`config.mk`:
```
export PLATFORM = asap7
export DESIGN_NAME = input_debounce
export DESIGN_NICKNAME = d
export VERILOG_FILES = /design/src/rtl/input_debounce.sv
export SDC_FILE = /design/constraint.sdc
export NUM_CORES = 1
export LEC_CHECK = 0
export ABC_AREA = 1
export BUFFER_PORTS_ARGS = -buffer_cell BUFx2_ASAP7_75t_R
export CAP_MARGIN = 5
export CELL_PAD_IN_SITES_DETAIL_PLACEMENT = 2
export CELL_PAD_IN_SITES_GLOBAL_PLACEMENT = 2
export CORE_ASPECT_RATIO = 0.8
export CORE_UTILIZATION = 31
export CORNER = BC
export CTS_CLUSTER_DIAMETER = 8
export DETAILED_ROUTE_END_ITERATION = 6
export PLACE_DENSITY = 0.72
export SLEW_MARGIN = 25
export SYNTH_ARGS = -nofsm -noshare
export SYNTH_HDL_FRONTEND = slang
export SYNTH_SLANG_ARGS = --single-unit
```
`constraint.sdc`:
```
# times in ps, capacitances in fF
create_clock -name gclk10 -period 310 [get_ports gclk10]
set_input_delay 15.5 -clock gclk10 [delete_from_list [all_inputs] [get_ports gclk10]]
set_output_delay 15.5 -clock gclk10 [all_outputs]
set_load 5 [all_outputs]
```
`src/rtl/input_debounce.sv`:
```
// Per-channel input conditioner: 2-flop synchroniser, stability-counter debounce,
// registered rise/fall pulses and a toggle bit that flips on each rising edge.
module input_debounce #(
  parameter int unsigned WIDTH           = 1,
  parameter int unsigned DEBOUNCE_CYCLES = 500000,
  parameter logic        RESET_LEVEL     = 1'b0
) (
  input  logic             gclk10,
  input  logic             btn_center,
  input  logic [WIDTH-1:0] raw_in,
  output logic [WIDTH-1:0] level,
  output logic [WIDTH-1:0] rise,
  output logic [WIDTH-1:0] fall,
  output logic [WIDTH-1:0] toggle
);

  localparam int unsigned    CntW   = (DEBOUNCE_CYCLES > 1) ? $clog2(DEBOUNCE_CYCLES) : 1;
  localparam logic [CntW-1:0] CntMax = CntW'(DEBOUNCE_CYCLES - 1);
  localparam logic [CntW-1:0] CntOne = CntW'(1);

  logic [WIDTH-1:0]           s1_q, s2_q;
  logic [WIDTH-1:0]           level_q, level_d;
  logic [WIDTH-1:0]           rise_q, rise_d;
  logic [WIDTH-1:0]           fall_q, fall_d;
  logic [WIDTH-1:0]           toggle_q, toggle_d;
  logic [WIDTH-1:0][CntW-1:0] cnt_q, cnt_d;

  // Counter runs only while the synchronised input disagrees with the accepted
  // level; any agreement clears it, so stability always restarts from zero.
  always_comb begin
    level_d  = level_q;
    toggle_d = toggle_q;
    rise_d   = '0;
    fall_d   = '0;
    cnt_d    = '0;
    for (int i = 0; i < int'(WIDTH); i++) begin
      if (s2_q[i] != level_q[i]) begin
        if (cnt_q[i] == CntMax) begin
          level_d[i] = s2_q[i];
          rise_d[i]  = s2_q[i];
          fall_d[i]  = ~s2_q[i];
          if (s2_q[i]) begin
            toggle_d[i] = ~toggle_q[i];
          end
        end else begin
          cnt_d[i] = cnt_q[i] + CntOne;
        end
      end
    end
  end

  always_ff @(posedge gclk10 or posedge btn_center) begin
    if (btn_center) begin
      s1_q     <= {WIDTH{RESET_LEVEL}};
      s2_q     <= {WIDTH{RESET_LEVEL}};
      level_q  <= {WIDTH{RESET_LEVEL}};
      toggle_q <= {WIDTH{RESET_LEVEL}};
      rise_q   <= '0;
      fall_q   <= '0;
      cnt_q    <= '0;
    end else begin
      s1_q     <= raw_in;
      s2_q     <= s1_q;
      level_q  <= level_d;
      toggle_q <= toggle_d;
      rise_q   <= rise_d;
      fall_q   <= fall_d;
      cnt_q    <= cnt_d;
    end
  end

  assign level  = level_q;
  assign rise   = rise_q;
  assign fall   = fall_q;
  assign toggle = toggle_q;

endmodule
```
After elaboration in Yosys (flattened, before gate mapping)
Index checks and enable logic that the tools add are counted.
{"block": "word_totals", "ff_bits": 25, "latchBits": 0, "ram_bits": 0, "romBits": 0, "output_inout_bits": 4, "mem_count": 0}
{"block": "classes", "addsub": 1, "n_mul": 0, "n_div": 0, "order_cmp": 0, "n_eq_ne": 2, "shift": 0, "muxes": 6, "bitwise": 2, "reduce_logical": 2}
{"op": "$mux W19", "n": 2}
{"op": "$add A19 B1 Y19 const B", "n": 1}
{"op": "$eq A19 B19 Y1 const B", "n": 1}
{"op": "$mux W1", "n": 4}
{"op": "$reduce_and A3 Y1", "n": 1}
{"op": "$not A1 Y1", "n": 2}
{"op": "$reduce_and A2 Y1", "n": 1}
{"op": "$ne A1 B1 Y1", "n": 1}

Longest topological paths before layout
Gate-level depths: netlist of run 1.
{"block": "logic_depth", "word_depth": 3, "mapped_depth": 8, "depth_no_buf": 8}

Worst setup path before layout of run 1
OpenSTA, ideal clock, no wires.
{"block": "synth_timing", "kind": "reg2reg", "startpoint": "register cnt_q[4] (netlist name)", "endpoint": "register cnt_q[14] (netlist name)", "t_arrival_ps": 163.1, "t_required_ps": 295.1, "path_slack_ps": 132.0, "path_stages_with_launch": 8, "period_less_slack_ps": 178.0, "path_cell_list": "DFFASRHQNx1 NOR2x2 NAND2x1 NOR2x2 NAND2x2 INVx1 AO21x1 NOR2x2"}
{"element": "from (decl)", "line_no": "26", "source": "logic [WIDTH-1:0][CntW-1:0] cnt_q, cnt_d;"}
{"element": "from (signal assigned)", "line_no": "68", "source": "cnt_q <= cnt_d;"}

==> results of run 1 <==
logic make-up (layout without fill, tap and decap cells):
family	count (synthesis)	count (layout)	synth area share
AO/OA/AOI/OAI	18	18	0.0967
XOR/XNOR	4	4	0.0302
buffers and inverters	27	38	0.0597
flip-flops	25	25	0.446
other	1	25	0.00206
AND/OR/NAND/NOR	78	78	0.366
Yosys cell counts, types with 2 or more instances:
library cell / n / area [um^2]
AND2x2: 7 / 0.612
AND3x1: 9 / 0.787
AO21x1: 5 / 0.437
AOI21x1: 6 / 0.700
BUFx3: 2 / 0.175
DFFASRHQNx1: 25 / 9.48
INVx1: 25 / 1.09
NAND2x1: 21 / 1.84
NAND2x2: 4 / 0.583
NAND3x1: 4 / 0.642
NOR2x1: 25 / 2.19
NOR2x2: 6 / 0.875
OAI21x1: 4 / 0.467
XOR2x2: 3 / 0.481
metrics by stage:
step	area (um^2)	utilization
after global routing	24.8	0.371
after global placement	24.1	0.361
after CTS	24.8	0.371
after detailed placement	24.1	0.361
after floorplan	22.3	-
final	24.8	0.371
power by group through the flow:
stage	combinational (W)	clock, W	sequential (W)
6_report	0.0000129	0.0000731	0.0000729
3_3_place_gp	0.0000119	0	0.0000752
3_5_place_dp	0.0000120	0	0.0000753
5_1_grt	0.0000138	0.0000779	0.0000731
2_1_floorplan	0.0000106	0	0.0000751
4_1_cts	0.0000129	0.0000753	0.0000730
layout make-up:
class	count	share of cell area
Clock buffer	4	0.0182
Inverter	25	0.0441
Multi-Input combinational cell	100	0.422
Sequential cell	25	0.382
Tap cell	54	0.0635
Tie cell	25	0.0441
Timing Repair Buffer	9	0.0264
placed cells by master (no fill, tap or decap), types with 5 or more instances in the layout:
| cell type | instances |
|---|---|
| AND2x2 | 7 |
| AND3x1 | 9 |
| AO21x1 | 5 |
| AOI21x1 | 6 |
| BUFx2 | 12 |
| DFFASRHQNx1 | 25 |
| INVx1 | 25 |
| NAND2x1 | 21 |
| NOR2x1 | 25 |
| NOR2x2 | 6 |
| TIEHIx1 | 25 |
final timing paths:
path / end / slack (ps)
hold reg to reg: s2_q / 31
min in group asynchronous: level / 12
setup / recovery: cnt_q[14] / 115
hold / removal: s1_q / 10
setup reg to reg: cnt_q[14] / 115
max in group asynchronous: cnt_q[5] / 272
sequential cells by signal, summed over array words and instances, names as in the netlist:
| signal | count |
|---|---|
| level | 1 |
| cnt_q | 19 |
| s1_q | 1 |
| s2_q | 1 |
| toggle | 1 |
| rise | 1 |
| fall | 1 |
worst max-delay path: stages (launching register included):
cell and delay, ps:
DFFASRHQNx1 62, NOR2x2 19, NAND2x1 17, NOR2x2 23
NAND2x2 17, INVx1 12, AO21x1 22, NOR2x2 8
per-layer routing:
| layer | track usage | vias up |
|---|---|---|
| M7 | 0 | - |
| M6 | 0 | 0 |
| M5 | 0.0189 | 0 |
| M4 | 0.00812 | 5 |
| M3 | 0.100 | 22 |
| M2 | 0.105 | 737 |
| M1 | - | 509 |
==> metrics.md, run 1 <==
| Metric | Value |
|---|---|
| Multi-input combinational cell area | 10.5 um^2 |
| Mapped Area | between 20 and 25 um^2 |
| Via count | around 1300 |
| Worst hold path cell count | 4 |
| Ys Warns | 1 |
| Non-Filler Instances | about 240 |
| Post-CTS sizing | 0 |
| Outcome | completed |
| Top sig layer | M5 |
| Tot GR Track Use | 0.0480 |
| Clk Latency, worst-skew pair | approximately 37 ps |
| Max VDD drop | ~0.0013 V |
| Register Area | about 9.5 um^2 |
| Fmax | slightly above 5000 MHz |
| Startpoint types | flop |
| Max cap viols | 0 |
| Mapped Cells | 153 |
| Largest net degree at the start of global routing | 26 |
| Int Pwr | approximately 0.00011 W |
| Placed Cells incl. Taps | roughly 240 |
| Endpoints failing hold | 0 |
| Die height | about 9.4 um |
| CP max FO | 7 |
| Post-route clock skew | between 3 and 4 ps |
| Die ar. | between 100 and 150 um^2 |
| Worst hold start | raw_in |
| RSZ-0062 raised after global routing | false |
| Reg2Reg Launch Point | cnt_q[4] |
| Setup violators final | 0 |
| Power Total | approximately 0.00016 W |
| Starting Density | 0.318 |
| # IOs | 7 |
| Wire length on M3 | 195 um |
| Crit path kind | flop to flop |
| DRT iter0 DRCs | 35 |
| Yosys reg bits | 25 |
| Pre-CTS setup slack | 119 ps |
| ANT nets after route | 0 |
| Die span in x | about 11 um |
| CP startpoint | cnt_q[4] |
| Clk buf depth | 2 |
| Pwr/cell area | 6410 mW/mm^2 |
| TNS Setup | 0 ps |
| DR pass1 iterations | 4 |
| Critical Path AT | ~220 ps |
| DR vias/cell | approximately 5.3 |
| Htree depth | 1 |
| DP HPWL | approximately 300 um |
| Worst endpoint required time | 335 ps |
| Worst Tran Pin Value | approximately 160 ps |
| Routability congestion estimate | approximately 0.53 |
| Async SR Flop Fraction | 1.00 |
| Drt total wl | 376 um |
| Gr ovfl total | 0 |
| Final nets | roughly 190 |
| First-pass GRT wire length | around 630 um |
| Share of power burned in registers | 0.459 |
| Slew HR | 0.510 |
| DRC | 0 |
| Core region area | 66.9 um^2 |
| M4 Wirelength | about 11 um |
| Final WS setup | around 110 ps |
| Vias in the first global route | 1324 |
| CTS tree | done |
| Area added between synthesis and finish | 16.7% |
| Filler instances | roughly 400 |
| Comb pwr share | 0.081 |
| Switching Share | 0.309 |
| Syn avg cell area | about 0.14 um^2 |
| # hold bufs at CTS | 3 |
| Leakage Power | roughly 11 nW |
| Sequential-to-total area share from yosys stat | 0.446 |
| Reg2Reg Depth | 7 |
| Switching power | slightly below 0.00005 W |
| Final hold slack | 9.99 ps |
| Port bufs | 6 |
| Antenna diodes | 0 |
| Average wire per standard cell | around 1.6 um |
| Crit share post-route | 0.630 |
| Slew Limit Fails | 0 |
| Cts bufs inserted | 3 |
| Share of layout cells above drive strength 1 | 0.202 |
| Power share of the clock group | 0.460 |
| Hold WC Path Type | input pin to flop |
| CTS Root Cell | BUFx2 |
| Synth unique cells | 21 |
| Critical Path End Type | flop |
| Post-CTS setup buffers | 0 |
| Dominant synthesized flop cell | DFFASRHQNx1 |
| Clock Sinks | 25 |
| Clock Pin Slew Worst Setup and Hold Paths | a little over 30 ps |
| # rows | 27 |
| Period minus WS final | between 150 and 200 ps |
| M2 Wirelength | about 160 um |
No activity file was read; power rests on OpenSTA's default activity.
==> inputs of run 2 (changes only) <==
Clock period 310 ps to 184 ps, I/O delays scaled along.
==> metrics.md, run 2 (synthesis results as in run 1) <==
| Metric | Value |
|---|---|
| Cts bufs inserted | 3 (unchanged) |
| Critical-path top delay cell | DFFASRHQNx1 (unchanged) |
| Post-route clock skew | 3.98 ps (was 3.73 ps) |
| M2 Wirelength | 174 um (was 160 um) |
| Starting Density | 0.318 (unchanged) |
| Crit share post-route | 0.961 (was 0.630) |
| DRT iter0 DRCs | 22 (was 35) |
| Placed instance area | 25.4 um^2 (was 24.1 um^2) |
| Die span in x | 11.3 um (unchanged) |
| Port bufs | 6 (unchanged) |
| Critical Path End Type | flop (unchanged) |
| Routability congestion estimate | 0.540 (was 0.529) |
| Power Total | 0.000241 W (was 0.000159 W) |
| Hold WC Path Type | input pin to flop (unchanged) |
| Filler instances | 408 (was 399) |
| Drt total wl | 423 um (was 376 um) |
| Max cap viols | 0 (unchanged) |
| Crit path kind | flop to flop (unchanged) |
| Largest net degree at the start of global routing | 14 (was 26) |
| Final nets | 215 (was 192) |
| Wire length on M3 | 225 um (was 195 um) |
| Critical Path AT | 201 ps (was 220 ps) |
| Core region area | 66.9 um^2 (unchanged) |
| Clock Pin Slew Worst Setup and Hold Paths | 32 ps (was 31 ps) |
| Pwr/cell area | 9040 mW/mm^2 (was 6410 mW/mm^2) |
| CP dominant cell by count | NOR2x2 (unchanged) |
| M4 Wirelength | 16 um (was 11 um) |
| Slowest stage delay, CP | 56 ps (was 62 ps) |
| Post-route cell area | 26.7 um^2 (was 24.8 um^2) |
| Max VDD drop | 0.00236 V (was 0.00134 V) |
| Htree depth | 1 (unchanged) |
| Die ar. | 106 um^2 (unchanged) |
| DRC | 0 (unchanged) |
| Average wire per standard cell | 1.60 um (was 1.55 um) |
| CTS Root Cell | BUFx2 (unchanged) |
| Clock Sinks | 25 (unchanged) |
| Slew HR | 0.733 (was 0.510) |
| CTS tree | done (unchanged) |
| # rows | 27 (unchanged) |
| WP buf/inv | 1 (unchanged) |
| Outcome | completed (unchanged) |
| DR pass1 iterations | 2 (was 4) |
| Worst Tran Pin Value | 85.3 ps (was 157 ps) |
| Fmax | 5660 MHz (was 5120 MHz) |
| Worst endpoint required time | 208 ps (was 335 ps) |
| Clk buf depth | 2 (unchanged) |
| Tot GR Track Use | 0.0523 (was 0.0480) |
| Area added between synthesis and finish | 25.6% (was 16.7%) |
| Endpoints failing hold | 0 (unchanged) |
| Critical path, cell by cell | NOR2x2, NAND2x2, NOR2x2, NAND2x2, INVx1, AO21x1, NOR2x2 (was NOR2x2, NAND2x1, NOR2x2, NAND2x2, INVx1, AO21x1, NOR2x2) |
| Max FFs per register | 19 (unchanged) |
| First-pass GRT wire length | 692 um (was 633 um) |
| Vias in the first global route | 1440 (was 1324) |
| Leakage Power | 13.2 nW (was 10.5 nW) |
| Share of layout cells above drive strength 1 | 0.289 (was 0.202) |
| Util after Layout | 0.399 (was 0.371) |
| ANT nets after route | 0 (unchanged) |
| Top reg by flops | cnt_q (unchanged) |
| Antenna diodes | 0 (unchanged) |
| Gr ovfl total | 0 (unchanged) |
| DR vias/cell | 5.27 (was 5.26) |
| Clk Latency, worst-skew pair | 37 ps (about the same) |
| Via count | 1396 (was 1273) |
| Setup violators final | 0 (unchanged) |
| Slew Limit Fails | 0 (unchanged) |
| Startpoint types | flop (unchanged) |
| Period minus WS final | 177 ps (was 195 ps) |
| CP max FO | 7 (unchanged) |
| Final WS setup | 7.18 ps (was 115 ps) |
| Die height | 9.41 um (unchanged) |
| Largest delay share family, worst path | simple AND/OR/NAND/NOR gates (unchanged) |
| Pre-CTS setup slack | 3.50 ps (was 119 ps) |
| DP HPWL | 322 um (was 298 um) |
| Most frequent cells in the layout | 25 x INVx1, 25 x NOR2x1, 25 x DFFASRHQNx1, 25 x TIEHIx1, 21 x NAND2x1 (unchanged) |
| # IOs | 7 (unchanged) |
-- run 2: worst paths after layout --
check	startpoint	end	slack, ps	cells past startpoint
min	raw_in	s1_q	3	4
max reg2reg	cnt_q[2]	cnt_q[14]	7	7
min in group asynchronous	btn_center	fall	8	4
min reg2reg	s1_q	s2_q	32	1
max	cnt_q[2]	cnt_q[14]	7	7
max in group asynchronous	btn_center	cnt_q[8]	118	5
-- run 2: per-stage QoR --
| stage | std cells | hold slack (ps) | setup TNS (ps) |
|---|---|---|---|
| 2_1_floorplan | 177 | -0.772 | 0 |
| 3_3_place_gp | 249 | 10.4 | 0 |
| 3_5_place_dp | 249 | 10.4 | 0 |
| 4_1_cts | 259 | 2.38 | 0 |
| 5_1_grt | 265 | 1.50 | -0.873 |
| 6_report | 265 | 3.37 | 0 |
-- run 2: area by class of cell --
cell class | instances | area [um^2] | share of cell area
flip-flops and latches | 25 | 9.48 | 0.355
clock buffers | 4 | 0.292 | 0.0109
repair buffers | 32 | 2.70 | 0.101
multi-input cells | 100 | 10.5 | 0.392
well taps | 54 | 1.57 | 0.0590
tie cells | 25 | 1.09 | 0.0410
inverters | 25 | 1.09 | 0.0410
-- run 2: what timing repair did --
action                     4_1_cts  5_1_grt
gates cloned                     0        0
pin swaps                        0        3
hold buffers                     5        0
gates resized for setup          0        0
setup endpoints to repair        1        3
hold endpoints to repair        13        0
setup buffers                    1        6
-- run 2: metal layers --
metal / share of wire / GRT usage / vias up
M7: 0 / 0 / -
M6: 0 / 0 / 0
M5: 0.017 / 0.0141 / 0
M4: 0.038 / 0.0104 / 5
M3: 0.53 / 0.117 / 33
M2: 0.41 / 0.109 / 803
M1: - / - / 555
-- run 2: worst reg2reg max path, stage by stage, from the launching register on --
cell         delay (ps)
DFFASRHQNx1          56
NOR2x2               15
NAND2x2              17
NOR2x2               20
NAND2x2              16
INVx1                11
AO21x1               22
NOR2x2                8
-- run 2: power breakdown --
part | internal [W] | total (W) | leakage [nW] | switching (W)
Clock | 0.0000293 | 0.0000917 | 0.174 | 0.0000625
Sequential | 0.000120 | 0.000123 | 2.55 | 0.00000303
Combinational | 0.00000946 | 0.0000269 | 10.4 | 0.0000174
Total | 0.000158 | 0.000241 | 13.2 | 0.0000829
==> inputs of run 3 (changes only) <==
Settings changed: RECOVER_POWER set to 100, SLEW_MARGIN 25 to 20.
==> metrics.md, run 3 (synthesis results as in run 1) <==
| Metric | Value |
|---|---|
| Vias in the first global route | 1440 (unchanged) |
| Fmax | 5660 MHz (about the same) |
| Top reg by flops | cnt_q (unchanged) |
| Worst endpoint required time | 208 ps (about the same) |
| DRC | 0 (unchanged) |
| Slew Limit Fails | 0 (unchanged) |
| # rows | 27 (unchanged) |
| Share of layout cells above drive strength 1 | 0.289 (unchanged) |
| Slowest stage delay, CP | 56 ps (about the same) |
| Final hold slack | 3.39 ps (was 3.37 ps) |
| Clk buf depth | 2 (unchanged) |
| DP HPWL | 322 um (unchanged) |
| Critical path, cell by cell | NOR2x2, NAND2x2, NOR2x2, NAND2x2, INVx1, AO21x1, NOR2x2 (unchanged) |
| Hold WC Path Type | input pin to flop (unchanged) |
| Largest net degree at the start of global routing | 14 (unchanged) |
| Drt total wl | 423 um (unchanged) |
| Most frequent cells in the layout | 25 x INVx1, 25 x NOR2x1, 25 x DFFASRHQNx1, 25 x TIEHIx1, 21 x NAND2x1 (unchanged) |
| # IOs | 7 (unchanged) |
| Post-route clock skew | 3.91 ps (was 3.98 ps) |
| Max FFs per register | 19 (unchanged) |
| Pre-CTS setup slack | 3.50 ps (unchanged) |
| DR vias/cell | 5.27 (about the same) |
| Non-Filler Instances | 265 (unchanged) |
| Gr ovfl total | 0 (unchanged) |
| Outcome | completed (unchanged) |
| Post-CTS sizing | 0 (unchanged) |
| Max cap viols | 0 (unchanged) |
| Largest delay share family, worst path | simple AND/OR/NAND/NOR gates (unchanged) |
| Final nets | 215 (unchanged) |
| Clk Latency, worst-skew pair | 37 ps (about the same) |
| Antenna diodes | 0 (unchanged) |
| Critical Path AT | 201 ps (about the same) |
| Area added between synthesis and finish | 25.5% (was 25.6%) |
| DRT iter0 DRCs | 28 (was 22) |
| Htree depth | 1 (unchanged) |
| Max VDD drop | 0.00235 V (was 0.00236 V) |
| DR pass1 iterations | 2 (unchanged) |
| Die height | 9.41 um (unchanged) |
| Multi-input combinational cell area | 10.5 um^2 (unchanged) |
| Cts bufs inserted | 3 (unchanged) |
| Placed Cells incl. Taps | 249 (unchanged) |
| Routability congestion estimate | 0.540 (unchanged) |
| Placed instance area | 25.4 um^2 (unchanged) |
| TNS Setup | 0 ps (unchanged) |
| Crit share post-route | 0.960 (was 0.961) |
| CP max FO | 7 (unchanged) |
| WP buf/inv | 1 (unchanged) |
| Clock Sinks | 25 (unchanged) |
| Slew HR | 0.739 (was 0.733) |
| Post-route cell area | 26.7 um^2 (about the same) |
| Filler instances | 409 (was 408) |
| Critical Path End Type | flop (unchanged) |
| Tot GR Track Use | 0.0523 (unchanged) |
| Port bufs | 6 (unchanged) |
| Via count | 1397 (was 1396) |
| Crit path kind | flop to flop (unchanged) |
| CTS tree | done (unchanged) |
| Pwr/cell area | 9030 mW/mm^2 (was 9040 mW/mm^2) |
| Clock Pin Slew Worst Setup and Hold Paths | 32 ps (about the same) |
| Die ar. | 106 um^2 (unchanged) |
| Worst Tran Pin Value | 83.6 ps (was 85.3 ps) |
| First-pass GRT wire length | 692 um (unchanged) |
| Core region area | 66.9 um^2 (unchanged) |
| Die span in x | 11.3 um (unchanged) |
| CP dominant cell by count | NOR2x2 (unchanged) |
| Startpoint types | flop (unchanged) |
| Endpoints failing hold | 0 (unchanged) |
| Period minus WS final | 177 ps (about the same) |
| Register Area | 9.48 um^2 (unchanged) |
| ANT nets after route | 0 (unchanged) |
| Average wire per standard cell | 1.60 um (unchanged) |
| CTS Root Cell | BUFx2 (unchanged) |
| Final WS setup | 7.28 ps (was 7.18 ps) |
| Critical-path top delay cell | DFFASRHQNx1 (unchanged) |
| Setup violators final | 0 (unchanged) |
| Starting Density | 0.318 (unchanged) |
| Leakage Power | 13.1 nW (was 13.2 nW) |
[run 3: final timing paths]
| path | cells after the start | slack, ps | end | start |
|---|---|---|---|---|
| min in group asynchronous | 4 | 8 | fall | btn_center |
| setup reg to reg | 7 | 7 | cnt_q[14] | cnt_q[2] |
| hold reg to reg | 1 | 32 | s2_q | s1_q |
| max in group asynchronous | 5 | 114 | cnt_q[8] | btn_center |
| setup / recovery | 7 | 7 | cnt_q[14] | cnt_q[2] |
| hold / removal | 4 | 3 | s1_q | raw_in |
[run 3: worst register-to-register path: stages, from the launching register on]
cell and delay (ps):
DFFASRHQNx1 56, NOR2x2 15, NAND2x2 17, NOR2x2 20, NAND2x2 16, INVx1 11, AO21x1 22, NOR2x2 8
[run 3: stage by stage]
stage / total power, W / util
3_3_place_gp: 0.000149 / 0.380
2_1_floorplan: 0.000144 / -
5_1_grt: 0.000251 / 0.399
4_1_cts: 0.000242 / 0.391
3_5_place_dp: 0.000149 / 0.380
6_report: 0.000241 / 0.399
[run 3: report_power, final]
part,switching [W],internal [W],total (W)
Sequential,0.00000303,0.000120,0.000123
Combinational,0.0000174,0.00000928,0.0000267
Clock,0.0000622,0.0000293,0.0000915
[run 3: layer usage]
| metal | wire length, um | up-vias | share of wire | global-route usage |
|---|---|---|---|---|
| M7 | 0 | - | 0 | 0 |
| M6 | 0 | 0 | 0 | 0 |
| M5 | 7 | 0 | 0.017 | 0.0141 |
| M4 | 16 | 5 | 0.038 | 0.0104 |
| M3 | 225 | 33 | 0.53 | 0.117 |
| M2 | 173 | 804 | 0.41 | 0.109 |
| M1 | - | 555 | - | - |
[run 3: timing repair]
item / in CTS / in global routing
hold buffers: 5 / 0
endpoints found under the hold margin: 13 / 0
setup endpoints to repair: 1 / 3
pin swaps: 0 / 3
setup buffers: 1 / 6
[run 3: area by class of cell]
cell class | instances | area share
clock buffer | 4 | 0.0109
timing repair buffer | 32 | 0.101
tie | 25 | 0.0410
tap | 54 | 0.0590
multi-input combinational | 100 | 0.392
inverter | 25 | 0.0410
sequential | 25 | 0.355
